**src/rtl/note_sequencer_if.sv**
```systemverilog
// note_sequencer_if: song ROM, note-player and user-control signals of the note sequencer.
interface note_sequencer_if #(
   parameter int SONG_BITS = 2,
   parameter int IDX_BITS  = 5
);
   logic                          play;
   logic                          next_song;
   logic [SONG_BITS+IDX_BITS-1:0] rom_addr;
   logic [11:0]                   rom_dout;
   logic [5:0]                    note_to_load;
   logic [5:0]                    duration_to_load;
   logic                          load_new_note;
   logic                          done_with_note;
   logic                          play_enable;
   logic [SONG_BITS-1:0]          song_index;
   logic                          song_done;
   modport master (
      input  play, next_song, rom_dout, done_with_note,
      output rom_addr, note_to_load, duration_to_load, load_new_note,
             play_enable, song_index, song_done
   );
   modport slave (
      output play, next_song, rom_dout, done_with_note,
      input  rom_addr, note_to_load, duration_to_load, load_new_note,
             play_enable, song_index, song_done
   );
endinterface

```
**src/rtl/note_sequencer.sv**
```systemverilog
// note_sequencer: walks the song ROM and feeds notes to the note player.
// Define SEQ_LOOP_EN to restart the current song at its end instead of stopping.
module note_sequencer #(
   parameter int SONG_BITS = 2,
   parameter int IDX_BITS  = 5
) (
   input logic               clk,
   input logic               reset,
   note_sequencer_if.master  bus
);
   typedef enum logic [2:0] {S_IDLE, S_FETCH, S_READ, S_LOAD, S_WAIT, S_END} state_t;
   state_t                        state_q, state_d;
   logic [SONG_BITS-1:0]          song_q, song_d;
   logic [IDX_BITS-1:0]           idx_q, idx_d;
   logic [SONG_BITS+IDX_BITS-1:0] addr_q;
   logic [5:0]                    note_q, note_d, dur_q, dur_d;
   logic                          done_q, end_hit;
   assign bus.rom_addr         = addr_q;
   assign bus.note_to_load     = note_q;
   assign bus.duration_to_load = dur_q;
   assign bus.song_index       = song_q;
   assign bus.song_done        = done_q;
   assign bus.load_new_note    = (state_q == S_LOAD) && bus.play;
   assign bus.play_enable      = bus.play && (state_q != S_IDLE) && (state_q != S_END);
   always_comb begin
      state_d = state_q;
      song_d  = song_q;
      idx_d   = idx_q;
      note_d  = note_q;
      dur_d   = dur_q;
      end_hit = 1'b0;
      // next_song outranks everything, including a done_with_note in the same cycle
      if (bus.next_song && state_q != S_IDLE) begin
         song_d  = song_q + 1'b1;
         idx_d   = '0;
         state_d = S_FETCH;
      end else begin
         case (state_q)
            S_IDLE:  if (bus.next_song) song_d = song_q + 1'b1;
                     else if (bus.play) state_d = S_FETCH;
            S_FETCH: if (bus.play) state_d = S_READ;
            S_READ:  if (bus.play) begin
                        if (bus.rom_dout[5:0] == 6'd0) end_hit = 1'b1;
                        else begin
                           note_d  = bus.rom_dout[11:6];
                           dur_d   = bus.rom_dout[5:0];
                           state_d = S_LOAD;
                        end
                     end
            S_LOAD:  if (bus.play) state_d = S_WAIT;
            S_WAIT:  if (bus.play && bus.done_with_note) begin
                        if (&idx_q) end_hit = 1'b1;
                        else begin
                           idx_d   = idx_q + 1'b1;
                           state_d = S_FETCH;
                        end
                     end
            S_END:   if (!bus.play) begin
                        idx_d   = '0;
                        state_d = S_IDLE;
                     end
            default: state_d = S_IDLE;
         endcase
         if (end_hit) begin
`ifdef SEQ_LOOP_EN
            idx_d   = '0;
            state_d = S_FETCH;
`else
            state_d = S_END;
`endif
         end
      end
   end
   // rom_addr tracks the next position so it is already valid on FETCH entry
   always_ff @(posedge clk or negedge reset) begin
      if (!reset) begin
         state_q <= S_IDLE;
         song_q  <= '0;
         idx_q   <= '0;
         addr_q  <= '0;
         note_q  <= '0;
         dur_q   <= '0;
         done_q  <= 1'b0;
      end else begin
         state_q <= state_d;
         song_q  <= song_d;
         idx_q   <= idx_d;
         addr_q  <= {song_d, idx_d};
         note_q  <= note_d;
         dur_q   <= dur_d;
         done_q  <= end_hit;
      end
   end
endmodule

```
**src/flat_wrapper.sv**
```systemverilog
// flat-port wrapper written by rule: the top's interface ports become plain ports
module note_sequencer_flat 
#(
   parameter int SONG_BITS = 2,
   parameter int IDX_BITS  = 5
)
  (clk, reset, bus_play, bus_next_song, bus_rom_dout, bus_done_with_note, bus_rom_addr, bus_note_to_load, bus_duration_to_load, bus_load_new_note, bus_play_enable, bus_song_index, bus_song_done);
  note_sequencer_if #(.SONG_BITS(SONG_BITS), .IDX_BITS(IDX_BITS)) bus_i ();
  input logic clk;
  input logic reset;
  input wire logic [$bits(bus_i.play)-1:0] bus_play;
  input wire logic [$bits(bus_i.next_song)-1:0] bus_next_song;
  input wire logic [$bits(bus_i.rom_dout)-1:0] bus_rom_dout;
  input wire logic [$bits(bus_i.done_with_note)-1:0] bus_done_with_note;
  output wire logic [$bits(bus_i.rom_addr)-1:0] bus_rom_addr;
  output wire logic [$bits(bus_i.note_to_load)-1:0] bus_note_to_load;
  output wire logic [$bits(bus_i.duration_to_load)-1:0] bus_duration_to_load;
  output wire logic [$bits(bus_i.load_new_note)-1:0] bus_load_new_note;
  output wire logic [$bits(bus_i.play_enable)-1:0] bus_play_enable;
  output wire logic [$bits(bus_i.song_index)-1:0] bus_song_index;
  output wire logic [$bits(bus_i.song_done)-1:0] bus_song_done;
  assign bus_i.play = bus_play;
  assign bus_i.next_song = bus_next_song;
  assign bus_i.rom_dout = bus_rom_dout;
  assign bus_i.done_with_note = bus_done_with_note;
  assign bus_rom_addr = bus_i.rom_addr;
  assign bus_note_to_load = bus_i.note_to_load;
  assign bus_duration_to_load = bus_i.duration_to_load;
  assign bus_load_new_note = bus_i.load_new_note;
  assign bus_play_enable = bus_i.play_enable;
  assign bus_song_index = bus_i.song_index;
  assign bus_song_done = bus_i.song_done;
  note_sequencer #(.SONG_BITS(SONG_BITS), .IDX_BITS(IDX_BITS)) u_core (.clk(clk), .reset(reset), .bus(bus_i));
endmodule
```
**config.mk**
```make
export PLATFORM = asap7
export DESIGN_NAME = note_sequencer_flat
export DESIGN_NICKNAME = d
export VERILOG_FILES = /design/src/rtl/note_sequencer_if.sv /design/src/rtl/note_sequencer.sv /design/src/flat_wrapper.sv
export SDC_FILE = /design/constraint.sdc
export NUM_CORES = 1
export LEC_CHECK = 0
export BUFFER_PORTS_ARGS = -buffer_cell BUFx4_ASAP7_75t_R
export CAP_MARGIN = 20
export CORE_MARGIN = 1.2
export CORE_UTILIZATION = 54
export CORNER = TC
export DETAILED_ROUTE_END_ITERATION = 10
export GPL_TIMING_DRIVEN = 0
export PLACE_DENSITY_LB_ADDON = 0.08
export SLEW_MARGIN = 20
export SYNTH_ARGS = -nofsm -noshare
export SYNTH_HDL_FRONTEND = slang
export SYNTH_SLANG_ARGS = --single-unit
```
**constraint.sdc**
```tcl
# times in ps, capacitances in fF
create_clock -name clk -period 337 [get_ports clk]
set_input_delay 50.55 -clock clk [delete_from_list [all_inputs] [get_ports clk]]
set_output_delay 50.55 -clock clk [all_outputs]
set_load 5 [all_outputs]
```
==> summary.json, run 1 <==
{
  "synth-warning-count": {"value": 1},
  "insertedDiodeCount": {"value": 0},
  "async_flop_share": {"value": 1.000},
  "outcome": {"value": "complete, no violations"},
  "final_cell_area": {"value": 27.31, "unit": "sq um"},
  "synthTopCellsByArea": {"value": "DFFASRHQNx1, AO21x1, NOR2x1"},
  "instance_count_of_the_mapped_netlist": {"value": 154},
  "tightest_slew": {"value": 76.07, "unit": "ps"},
  "design.final.nets": {"value": 237},
  "synth_seq_area_share": {"value": 0.4220},
  "synth-seq-cells": {"value": 23},
  "layout_setup_ws": {"value": 49.65, "unit": "ps"},
  "n_fill_cell": {"value": 190},
  "max-slew-margin-rel": {"value": 0.7623},
  "hold_fix_buffer_count_after_cts": {"value": 0},
  "max_h_tree_level": {"value": 1},
  "post_drt_wl_per_cell": {"value": 1.551, "unit": "microns"},
  "setup-tns-final": {"value": 0, "unit": "ps"},
  "fp.dieArea": {"value": 73.70, "unit": "sq um"},
  "cts.reportedPaths.clkPinSlew": {"value": 38, "unit": "ps"},
  "cts_sinks": {"value": 23},
  "dpl.hpwl": {"value": 323.2, "unit": "microns"},
  "power.sequential.fraction": {"value": 0.307},
  "dr.first_iter.drc_count": {"value": 25},
  "fin_cells": {"value": 263},
  "mappedNetlistArea": {"value": 20.66, "unit": "sq um"},
  "first_global_vias": {"value": 1589},
  "post_dp_cell_area": {"value": 26.89, "unit": "sq um"},
  "timing.setup.critical_path_class": {"value": "reg2out"},
  "initial_core_utilization": {"value": 0.5700},
  "top_achievable_clock_speed": {"value": 3480, "unit": "MHz"},
  "drt_wl_total": {"value": 408, "unit": "microns"},
  "min-delay-path-class": {"value": "in2async"},
  "placement.setup.worst_slack": {"value": 58.74, "unit": "ps"},
  "synth_area_leader_cell": {"value": "DFFASRHQNx1"},
  "postCtsSetupBuffers": {"value": 0},
  "area_growth": {"value": 32.18, "unit": "%"},
  "timing.final.max_slew_violations": {"value": 0},
  "yosys_most_used_dff": {"value": "DFFASRHQNx1"},
  "arrival": {"value": 237, "unit": "ps"},
  "report.final.hold_viol_count": {"value": 0},
  "clk_latency": {"value": 49, "unit": "ps"},
  "finalSetupViolCount": {"value": 0},
  "portBuffers": {"value": 39},
  "power_frac_comb": {"value": 0.588},
  "gp_congestion": {"value": 0.5124},
  "final_antenna_net_count": {"value": 0},
  "internal_power": {"value": 0.2564, "unit": "mW"},
  "synth_top_area_frac": {"value": 0.4220},
  "fin_hold_ws": {"value": 3.174, "unit": "ps"},
  "cts_buffer_depth": {"value": 2},
  "count_of_vias_placed_by_the_detailed_router": {"value": 1610},
  "post_cts.resized_instances": {"value": 0},
  "layout.cells.most_common": {"value": "BUFx4"},
  "rows": {"value": 22},
  "rr_worst_depth": {"value": 5},
  "place_inst": {"value": 259},
  "worst-r2r-setup-slack": {"value": 54, "unit": "ps"},
  "die_height": {"value": 8.585, "unit": "microns"},
  "io-pin-count": {"value": 41},
  "register_area": {"value": 8.719, "unit": "sq um"},
  "wire_length_of_the_first_global_routing_pass": {"value": 699, "unit": "microns"},
  "grt_use_total": {"value": 0.07059},
  "cp_max_fo": {"value": 9},
  "proportion_of_total_power_due_to_net_switching": {"value": 0.4158},
  "skew": {"value": 5.408, "unit": "ps"},
  "p_total": {"value": 0.4389, "unit": "mW"},
  "layout_common_cells": {"value": "BUFx4, INVx1, DFFASRHQNx1, TIEHIx1, AO21x1"},
  "fin_util": {"value": 0.7534},
  "post_route_drc": {"value": 0},
  "unrepaired_setup_endpoints_after_global_routing": {"value": "false"},
  "die_width": {"value": 8.585, "unit": "microns"},
  "route.detailed.vias_per_inst": {"value": 6.122},
  "coreArea": {"value": 36.25, "unit": "sq um"},
  "critPathLaunchType": {"value": "flop"},
  "detail_route.first_pass.iterations": {"value": 4},
  "avgSynthCellArea": {"value": 0.1342, "unit": "sq um"},
  "post-route-min-period": {"value": 287.3, "unit": "ps"},
  "pin_count_of_the_biggest_net_entering_global_routing": {"value": 24},
  "timing.critical_path.to_type": {"value": "output port"},
  "maxCapViolations": {"value": 0},
  "worstReg2RegEnd": {"value": "u_core.state_q[0]$_DFFE_PN0P_"},
  "clk_root_buffer_cell": {"value": "BUFx2"},
  "power_per_cell_area": {"value": 16070, "unit": "nW/um^2"},
  "p_clk_frac": {"value": 0.105},
  "power_leakage": {"value": 20.89, "unit": "nW"},
  "multi_input_comb_area": {"value": 9.725, "unit": "sq um"},
  "worst_ep_required_time": {"value": 286, "unit": "ps"},
  "grt-ovfl-total": {"value": 0},
  "post-route-period-util": {"value": 0.8527},
  "total_switching_power": {"value": 0.1825, "unit": "mW"},
  "layout-drive-gt1-share": {"value": 0.3379},
  "cts_tree": {"value": "built"},
  "ys_types": {"value": 31},
  "timing.rr.start": {"value": "u_core.idx_q[1]$_DFFE_PN0P_"},
  "number_of_buffers_created_by_cts": {"value": 3},
  "worst_ir_drop_vdd": {"value": 5.501, "unit": "mV"}
}
-- state kept, by name, summed over array words and instances (netlist names) --
register                     cells
u_core.bus.duration_to_load      6
u_core.bus.song_index            1
u_core.bus.rom_addr              2
u_core.state_q                   3
u_core.idx_q                     4
u_core.bus.note_to_load          6
u_core.bus.song_done             1
-- final cells by class --
cell class,instances,area share
Sequential cell,23,0.3193
Tap cell,44,0.04698
Inverter,26,0.04431
Clock buffer,4,0.01548
Multi-Input combinational cell,95,0.3561
Buffer,9,0.03524
Tie cell,23,0.03684
Timing Repair Buffer,39,0.1458
-- routing by layer --
layer	global-route usage	share of wire	routed length [microns]
M2	0.1519	0.37	152
M3	0.1371	0.48	196
M4	0.02288	0.083	34
M5	0.03347	0.061	25
M6	0	0	0
M7	0	0	0
-- cells in the mapped netlist (3+ instances only) --
| library cell | number |
|---|---|
| AO32x1 | 4 |
| OA21x2 | 7 |
| NOR2x1 | 14 |
| AND3x1 | 4 |
| OAI21x1 | 5 |
| NAND2x1 | 5 |
| OR3x1 | 4 |
| OR4x1 | 3 |
| AND2x2 | 7 |
| DFFASRHQNx1 | 23 |
| INVx1 | 24 |
| AO21x1 | 20 |
| AND4x1 | 6 |
| BUFx4f | 3 |
-- kinds of logic (layout without fill, tap and decap cells) --
family	after synthesis	in the layout	share of synthesized area
buffers and inverters	35	78	0.1052
flip-flops	23	23	0.4220
other	1	23	0.002117
XOR/XNOR	3	3	0.02329
AO/OA/AOI/OAI	44	44	0.2223
AND/OR/NAND/NOR	48	48	0.2251
-- worst max-delay path by stage --
stage                     slack, ps                                    endpoint  cells after the start                           from
final                            50                           bus_load_new_note                      5  u_core.state_q[0]$_DFFE_PN0P_
after global routing             41                           bus_load_new_note                      5  u_core.state_q[0]$_DFFE_PN0P_
after CTS                        49                           bus_load_new_note                      5  u_core.state_q[0]$_DFFE_PN0P_
after detailed placement         59               u_core.state_q[0]$_DFFE_PN0P_                      5    u_core.idx_q[1]$_DFFE_PN0P_
after global placement           63  u_core.bus.duration_to_load[0]$_DFFE_PN0P_                      8                bus_rom_dout[3]
after floorplan                  75               u_core.state_q[0]$_DFFE_PN0P_                      5    u_core.idx_q[1]$_DFFE_PN0P_
-- critical path, cell delays in order, from the launching register on --
cell and delay, ps:
DFFASRHQNx1 65, BUFx4f 30, INVx5 13, AND2x2 24, AND3x1 25, BUFx4 29
-- power groups by stage --
stage          combinational, mW  clock [mW]  sequential [mW]
6_report                   0.258      0.0459            0.135
5_1_grt                    0.270      0.0487            0.137
4_1_cts                    0.259      0.0465            0.135
3_5_place_dp               0.259           0            0.138
3_3_place_gp               0.256           0            0.137
2_1_floorplan              0.186           0            0.136
No activity file was read; power rests on OpenSTA's default activity.
==> run 2, diff against run 1 <==
- CTS_BUF_LIST: default -> BUFx16f_ASAP7_75t_R
- clock period: 337 -> 330 ps (I/O delays scaled with it)
==> run 2 against run 1 <==
Combinational power increased by 2%. Hold slack better by 19 ps. Sequential cell count did not move. Clock-buffer cell count decreased by 1. Via count rose by 2.2%. Sequential share of layout area is 0.68 points lower. Critical path depth did not move. Critical endpoint is now u_core.state_q[2]$_DFFE_PN0P_.
==> summary.json, run 2 (synthesized netlist as in run 1, its figures left out) <==
{
  "gp_congestion": {"value": 0.5124, "change": "unchanged"},
  "postCtsSetupBuffers": {"value": 0, "change": "unchanged"},
  "timing.rr.start": {"value": "u_core.idx_q[1]$_DFFE_PN0P_"},
  "route.detailed.vias_per_inst": {"value": 6.259, "change": "+2.2%"},
  "design.final.nets": {"value": 237, "change": "unchanged"},
  "grt-ovfl-total": {"value": 0, "change": "unchanged"},
  "timing.critical_path.to_type": {"value": "flop"},
  "post_drt_wl_per_cell": {"value": 1.582, "unit": "microns", "change": "+2.0%"},
  "skew": {"value": 1.867, "unit": "ps", "change": "-3.541 ps"},
  "cts_tree": {"value": "built"},
  "layout-drive-gt1-share": {"value": 0.3379, "change": "unchanged"},
  "dr.first_iter.drc_count": {"value": 48, "change": "+92%"},
  "rr_worst_depth": {"value": 5, "change": "unchanged"},
  "initial_core_utilization": {"value": 0.5700, "change": "unchanged"},
  "cts.reportedPaths.clkPinSlew": {"value": 11, "unit": "ps", "change": "-27 ps"},
  "unrepaired_setup_endpoints_after_global_routing": {"value": "false"},
  "area_growth": {"value": 35.07, "unit": "%"},
  "dpl.hpwl": {"value": 323.2, "unit": "microns", "change": "unchanged"},
  "post-route-period-util": {"value": 0.8366},
  "final_antenna_net_count": {"value": 0, "change": "unchanged"},
  "path_buf_inv": {"value": 0, "change": "-3"},
  "maxCapViolations": {"value": 0, "change": "unchanged"},
  "finalSetupViolCount": {"value": 0, "change": "unchanged"},
  "insertedDiodeCount": {"value": 0, "change": "unchanged"},
  "power_per_cell_area": {"value": 17840, "unit": "nW/um^2", "change": "+11%"},
  "top_achievable_clock_speed": {"value": 3622, "unit": "MHz"},
  "critical_path.cell_chain": {"value": "OR4x1, OAI21x1, AOI211x1, AO21x1, AO21x2"},
  "n_fill_cell": {"value": 187, "change": "-1.6%"},
  "outcome": {"value": "complete, no violations"},
  "rows": {"value": 22, "change": "unchanged"},
  "worst-r2r-setup-slack": {"value": 54, "unit": "ps", "change": "about the same"},
  "timing.final.max_slew_violations": {"value": 0, "change": "unchanged"},
  "layout.cells.most_common": {"value": "BUFx4"},
  "grt_use_total": {"value": 0.07231, "change": "+0.001717"},
  "max-slew-margin-rel": {"value": 0.7609, "change": "-0.001372"},
  "timing.setup.critical_path_class": {"value": "reg2reg"},
  "largest_stage_delay_on_the_critical_path": {"value": 80, "unit": "ps", "change": "+14 ps"},
  "wire_length_of_the_first_global_routing_pass": {"value": 712, "unit": "microns", "change": "+1.9%"},
  "drt_wl_total": {"value": 416, "unit": "microns", "change": "+2.0%"},
  "max_h_tree_level": {"value": 1, "change": "unchanged"},
  "critPathLaunchType": {"value": "flop"},
  "min-delay-path-class": {"value": "in2async"},
  "worst_ep_required_time": {"value": 361, "unit": "ps", "change": "+74 ps"},
  "clk_latency": {"value": 37, "unit": "ps", "change": "-12 ps"},
  "layout_common_cells": {"value": "BUFx4, INVx1, DFFASRHQNx1, TIEHIx1, AO21x1"},
  "fp.dieArea": {"value": 73.70, "unit": "sq um", "change": "unchanged"},
  "timing.critical_path.max_delay_family": {"value": "compound AO/OA/AOI/OAI gates"},
  "cp_max_fo": {"value": 6, "change": "-3"},
  "tightest_slew": {"value": 76.51, "unit": "ps", "change": "+0.4389 ps"},
  "post_cts.resized_instances": {"value": 0, "change": "unchanged"},
  "critical-path-slowest-cell": {"value": "DFFASRHQNx1"},
  "coreArea": {"value": 36.25, "unit": "sq um", "change": "unchanged"},
  "cts_buffer_depth": {"value": 2, "change": "unchanged"},
  "number_of_buffers_created_by_cts": {"value": 3, "change": "unchanged"},
  "power_leakage": {"value": 21.96, "unit": "nW", "change": "+5.1%"},
  "cts_sinks": {"value": 23, "change": "unchanged"},
  "setup-tns-final": {"value": 0, "unit": "ps", "change": "unchanged"},
  "register_area": {"value": 8.719, "unit": "sq um", "change": "unchanged"},
  "die_height": {"value": 8.585, "unit": "microns", "change": "unchanged"},
  "post-route-min-period": {"value": 276.1, "unit": "ps"},
  "count_of_vias_placed_by_the_detailed_router": {"value": 1646, "change": "+2.2%"},
  "p_total": {"value": 0.4978, "unit": "mW", "change": "+13%"},
  "detail_route.first_pass.iterations": {"value": 2, "change": "-2"},
  "report.final.hold_viol_count": {"value": 0, "change": "unchanged"},
  "io-pin-count": {"value": 41, "change": "unchanged"},
  "first_global_vias": {"value": 1613, "change": "+1.5%"},
  "worstReg2RegEnd": {"value": "u_core.state_q[2]$_DFFE_PN0P_"},
  "worst_ir_drop_vdd": {"value": 5.821, "unit": "mV", "change": "+5.8%"},
  "clk_root_buffer_cell": {"value": "BUFx16f"},
  "hold_fix_buffer_count_after_cts": {"value": 0, "change": "unchanged"},
  "post_route_drc": {"value": 0, "change": "unchanged"},
  "arrival": {"value": 307, "unit": "ps", "change": "+70 ps"},
  "die_width": {"value": 8.585, "unit": "microns", "change": "unchanged"},
  "portBuffers": {"value": 39, "change": "unchanged"},
  "pin_count_of_the_biggest_net_entering_global_routing": {"value": 24, "change": "unchanged"},
  "multi_input_comb_area": {"value": 9.725, "unit": "sq um", "change": "unchanged"}
}
run 2: cell count changes in the layout (fill, tap and decap cells not counted):
cell / delta
BUFx10: -1
BUFx16f: +3
BUFx2: -3
INVx2: +1
run 2: worst max path at each step:
stage,start,to,cells past startpoint
after CTS,u_core.idx_q[1]$_DFFE_PN0P_,u_core.state_q[2]$_DFFE_PN0P_,5
after detailed placement,u_core.idx_q[1]$_DFFE_PN0P_,u_core.state_q[0]$_DFFE_PN0P_,5
after floorplan,u_core.idx_q[1]$_DFFE_PN0P_,u_core.state_q[0]$_DFFE_PN0P_,5
final,u_core.idx_q[1]$_DFFE_PN0P_,u_core.state_q[2]$_DFFE_PN0P_,5
after global placement,u_core.idx_q[1]$_DFFE_PN0P_,u_core.state_q[0]$_DFFE_PN0P_,5
after global routing,u_core.idx_q[1]$_DFFE_PN0P_,u_core.state_q[2]$_DFFE_PN0P_,5
run 2: cell type report:
| cell class | instances | share of cell area |
|---|---|---|
| buffer | 9 | 0.03448 |
| clock buffer | 3 | 0.03448 |
| clock inverter | 1 | 0.002090 |
| inverter | 26 | 0.04336 |
| multi-input combinational | 95 | 0.3485 |
| sequential | 23 | 0.3124 |
| tap | 44 | 0.04598 |
| tie | 23 | 0.03605 |
| timing repair buffer | 39 | 0.1426 |
run 2: where the power goes:
| group | switching [mW] | total [mW] | leakage (nW) | internal (mW) |
|---|---|---|---|---|
| combinational | 0.141 | 0.264 | 16.5 | 0.123 |
| clock | 0.0304 | 0.0941 | 1.59 | 0.0638 |
| sequential | 0.0209 | 0.139 | 3.92 | 0.118 |
| total | 0.193 | 0.498 | 22.0 | 0.305 |
run 2: routing by layer:
metal	GRT usage	wire length, microns
M6	0	0
M4	0.02397	40
M2	0.1514	148
M5	0.03290	25
M7	0	0
M3	0.1446	202
run 2: through the flow:
stage / std cells / hold slack (ps) / utilization / area [sq um] / setup WS, ps
after global placement: 259 / 60.85 / 0.7418 / 26.89 / 56.51
after floorplan: 176 / 28.34 / - / 21.62 / 68.14
after CTS: 263 / 23.48 / 0.7699 / 27.91 / 55.21
after global routing: 263 / 23.35 / 0.7699 / 27.91 / 47.04
final: 263 / 22.52 / 0.7699 / 27.91 / 53.94
after detailed placement: 259 / 61.46 / 0.7418 / 26.89 / 51.74
==> run 3, diff against run 2 <==
- CORE_UTILIZATION: 54 -> 48
- clock period: 330 -> 240 ps (I/O delays scaled with it)
==> run 3 against run 2 <==
The flow now finishes with violations (negative setup slack). Sequential power increased by 44%. Routed wire length increased by 18%. Die area increased by 8.9%. Clock power increased by 41%. Via count increased by 10%. Sequential share of layout area decreased by 4.1 points. First-iteration DRC count decreased by 31%. Clock skew increased by 0.47 ps. Global-route usage increased by 0.078 points. Design area increased by 15%. Cell count increased by 11%. Critical endpoint unchanged. Largest cell class unchanged. Highest routed layer unchanged.
==> summary.json, run 3 (synthesized netlist as in run 1, its figures left out) <==
{
  "outcome": {"value": "complete, but fails checks"},
  "violations_in_the_final_reports": {"value": "negative setup slack"},
  "rr_worst_depth": {"value": 6, "change": "+1"},
  "rows": {"value": 23, "change": "+4.5%"},
  "power_per_cell_area": {"value": 23970, "unit": "nW/um^2", "change": "+34%"},
  "max_h_tree_level": {"value": 1, "change": "unchanged"},
  "area_growth": {"value": 55.26, "unit": "%"},
  "post_drt_wl_per_cell": {"value": 1.676, "unit": "microns", "change": "+5.9%"},
  "post_route_drc": {"value": 0, "change": "unchanged"},
  "layout_setup_ws": {"value": -10.33, "unit": "ps", "change": "-64.26 ps"},
  "power.sequential.fraction": {"value": 0.260, "change": "-0.020"},
  "clk_latency": {"value": 37, "unit": "ps", "change": "about the same"},
  "io-pin-count": {"value": 41, "change": "unchanged"},
  "arrival": {"value": 270, "unit": "ps", "change": "-37 ps"},
  "maxCapViolations": {"value": 0, "change": "unchanged"},
  "p_total": {"value": 0.7689, "unit": "mW", "change": "+54%"},
  "timing.final.max_slew_violations": {"value": 0, "change": "unchanged"},
  "hold_fix_buffer_count_after_cts": {"value": 0, "change": "unchanged"},
  "dr.first_iter.drc_count": {"value": 33, "change": "-31%"},
  "final_antenna_net_count": {"value": 0, "change": "unchanged"},
  "place_inst": {"value": 261, "change": "+0.77%"},
  "finalSetupViolCount": {"value": 19, "change": "+19"},
  "detail_route.first_pass.iterations": {"value": 4, "change": "+2"},
  "first_global_vias": {"value": 1652, "change": "+2.4%"},
  "die_width": {"value": 8.960, "unit": "microns", "change": "+4.4%"},
  "cts_buffer_depth": {"value": 2, "change": "unchanged"},
  "internal_power": {"value": 0.4768, "unit": "mW", "change": "+56%"},
  "fp.dieArea": {"value": 80.28, "unit": "sq um", "change": "+8.9%"},
  "p_clk_frac": {"value": 0.173, "change": "-0.016"},
  "coreArea": {"value": 40.24, "unit": "sq um", "change": "+11%"},
  "number_of_buffers_created_by_cts": {"value": 3, "change": "unchanged"},
  "report.final.hold_viol_count": {"value": 0, "change": "unchanged"},
  "min-delay-path-class": {"value": "in2async"},
  "skew": {"value": 2.334, "unit": "ps", "change": "+0.4670 ps"},
  "power_frac_comb": {"value": 0.567, "change": "+0.036"},
  "unrepaired_setup_endpoints_after_global_routing": {"value": "true"},
  "post-route-min-period": {"value": 250.3, "unit": "ps", "change": "-25.74 ps"},
  "timing.setup.critical_path_class": {"value": "reg2reg"},
  "layout.cells.most_common": {"value": "BUFx4"},
  "design.final.nets": {"value": 265, "change": "+12%"},
  "pin_count_of_the_biggest_net_entering_global_routing": {"value": 24, "change": "unchanged"},
  "m2_usage": {"value": 0.1548, "change": "+0.003376"},
  "cts.reportedPaths.clkPinSlew": {"value": 12, "unit": "ps", "change": "about the same"},
  "initial_core_utilization": {"value": 0.5134, "change": "-0.05659"},
  "count_of_vias_placed_by_the_detailed_router": {"value": 1814, "change": "+10%"},
  "grt.m3_usage": {"value": 0.1617, "change": "+0.01708"},
  "drt_wl_total": {"value": 491, "unit": "microns", "change": "+18%"},
  "die_height": {"value": 8.960, "unit": "microns", "change": "+4.4%"},
  "cts_sinks": {"value": 23, "change": "unchanged"},
  "max-slew-margin-rel": {"value": 0.7746, "change": "+0.01366"},
  "cp_max_fo": {"value": 5, "change": "-1"},
  "gr-usage-m4": {"value": 0.01929, "change": "-0.004674"},
  "timing.critical_path.to_type": {"value": "flop"},
  "total_switching_power": {"value": 0.2920, "unit": "mW", "change": "+52%"},
  "gp_congestion": {"value": 0.5231, "change": "+2.1%"},
  "tightest_slew": {"value": 72.13, "unit": "ps", "change": "-4.371 ps"},
  "global_routing_s_busiest_layer": {"value": "M3"},
  "portBuffers": {"value": 39, "change": "unchanged"},
  "insertedDiodeCount": {"value": 0, "change": "unchanged"},
  "top_achievable_clock_speed": {"value": 3995, "unit": "MHz", "change": "+10%"},
  "clk_root_buffer_cell": {"value": "BUFx16f"},
  "cts_tree": {"value": "built"},
  "worst_ir_drop_vdd": {"value": 8.941, "unit": "mV", "change": "+54%"},
  "grt-ovfl-total": {"value": 0, "change": "unchanged"},
  "grt_use_total": {"value": 0.07309, "change": "+0.0007771"},
  "critPathLaunchType": {"value": "flop"},
  "dpl.hpwl": {"value": 332.9, "unit": "microns", "change": "+3.0%"},
  "wire_length_of_the_first_global_routing_pass": {"value": 764, "unit": "microns", "change": "+7.3%"},
  "layout_common_cells": {"value": "BUFx4, DFFASRHQNx1, TIEHIx1"},
  "worst_ep_required_time": {"value": 259, "unit": "ps", "change": "-101 ps"},
  "route.detailed.vias_per_inst": {"value": 6.191, "change": "-1.1%"},
  "fin_cells": {"value": 293, "change": "+11%"},
  "post-route-period-util": {"value": 1.043, "change": "+0.2065"},
  "proportion_of_total_power_due_to_net_switching": {"value": 0.3798, "change": "-0.007202"},
  "power_leakage": {"value": 30.45, "unit": "nW", "change": "+39%"},
  "layout-drive-gt1-share": {"value": 0.4737, "change": "+0.1358"}
}
[run 3: cell count changes in the layout (fill, tap and decap cells not counted), sizes merged]
cell / previous run / this run
BUF: 51 / 79
[run 3: path summary, 6_finish.rpt]
path | from | to | slack [ps]
hold / removal | reset | u_core.bus.note_to_load[5]$_DFFE_PN0P_ | 8
max in group asynchronous | reset | u_core.bus.duration_to_load[3]$_DFFE_PN0P_ | 215
setup / recovery | u_core.idx_q[1]$_DFFE_PN0P_ | u_core.state_q[2]$_DFFE_PN0P_ | -10
min in group clk | bus_next_song | u_core.state_q[0]$_DFFE_PN0P_ | 27
hold reg to reg | u_core.bus.duration_to_load[0]$_DFFE_PN0P_ | u_core.bus.duration_to_load[0]$_DFFE_PN0P_ | 73
setup reg to reg | u_core.idx_q[1]$_DFFE_PN0P_ | u_core.state_q[2]$_DFFE_PN0P_ | -10
[run 3: routing by layer]
metal / vias to the layer above / wire length [microns]
M7: - / 0
M6: 0 / 0
M5: 0 / 13
M4: 18 / 51
M3: 128 / 251
M2: 987 / 174
M1: 681 / -
[run 3: cell type report]
cell class                 instances  area (sq um)
clock buffer                       3        0.9623
inverter                          26         1.268
tap                               46         1.341
sequential                        23         8.719
buffer                             9         1.400
multi-input combinational         95         10.34
timing repair buffer              67         6.955
tie                               23         1.006
clock inverter                     1       0.08748
fill                             210         8.165
[run 3: worst max-delay path, stage by stage, from the launching register on]
cell,delay [ps]
DFFASRHQNx1,66
OR4x1,48
OAI21x1,17
AOI211x1,38
BUFx3,33
NOR3x1,11
AO21x2,18
[run 3: repair_timing]
| action | in CTS | in global routing |
|---|---|---|
| setup buffers | 16 | 11 |
| resized for setup | 16 | 16 |
| pin swaps | 9 | 12 |
| gates cloned | 1 | 0 |
| setup endpoints to repair | 17 | 19 |
| hold endpoints to repair | 0 | 0 |
[run 3: metrics by stage]
| step | setup TNS [ps] | instance area, sq um | util | hold slack [ps] | setup slack [ps] |
|---|---|---|---|---|---|
| finish | -85.56 | 32.08 | 0.7971 | 7.854 | -10.33 |
| global route | -171.2 | 32.08 | 0.7971 | 9.047 | -14.07 |
| CTS | -30.54 | 30.05 | 0.7467 | 9.190 | -11.49 |
| detailed placement | -249.6 | 27.02 | 0.6714 | 48.06 | -31.92 |
| global placement | -227.1 | 27.02 | 0.6714 | 47.83 | -27.66 |
| floorplan | -28.92 | 21.70 | - | 14.84 | -15.96 |
[run 3: power by group through the flow]
stage          combinational [mW]  clock [mW]  sequential (mW)
3_3_place_gp                0.361           0            0.192
2_1_floorplan               0.261           0            0.191
6_report                    0.436       0.133            0.200
3_5_place_dp                0.365           0            0.194
5_1_grt                     0.452       0.136            0.203
4_1_cts                     0.398       0.133            0.193
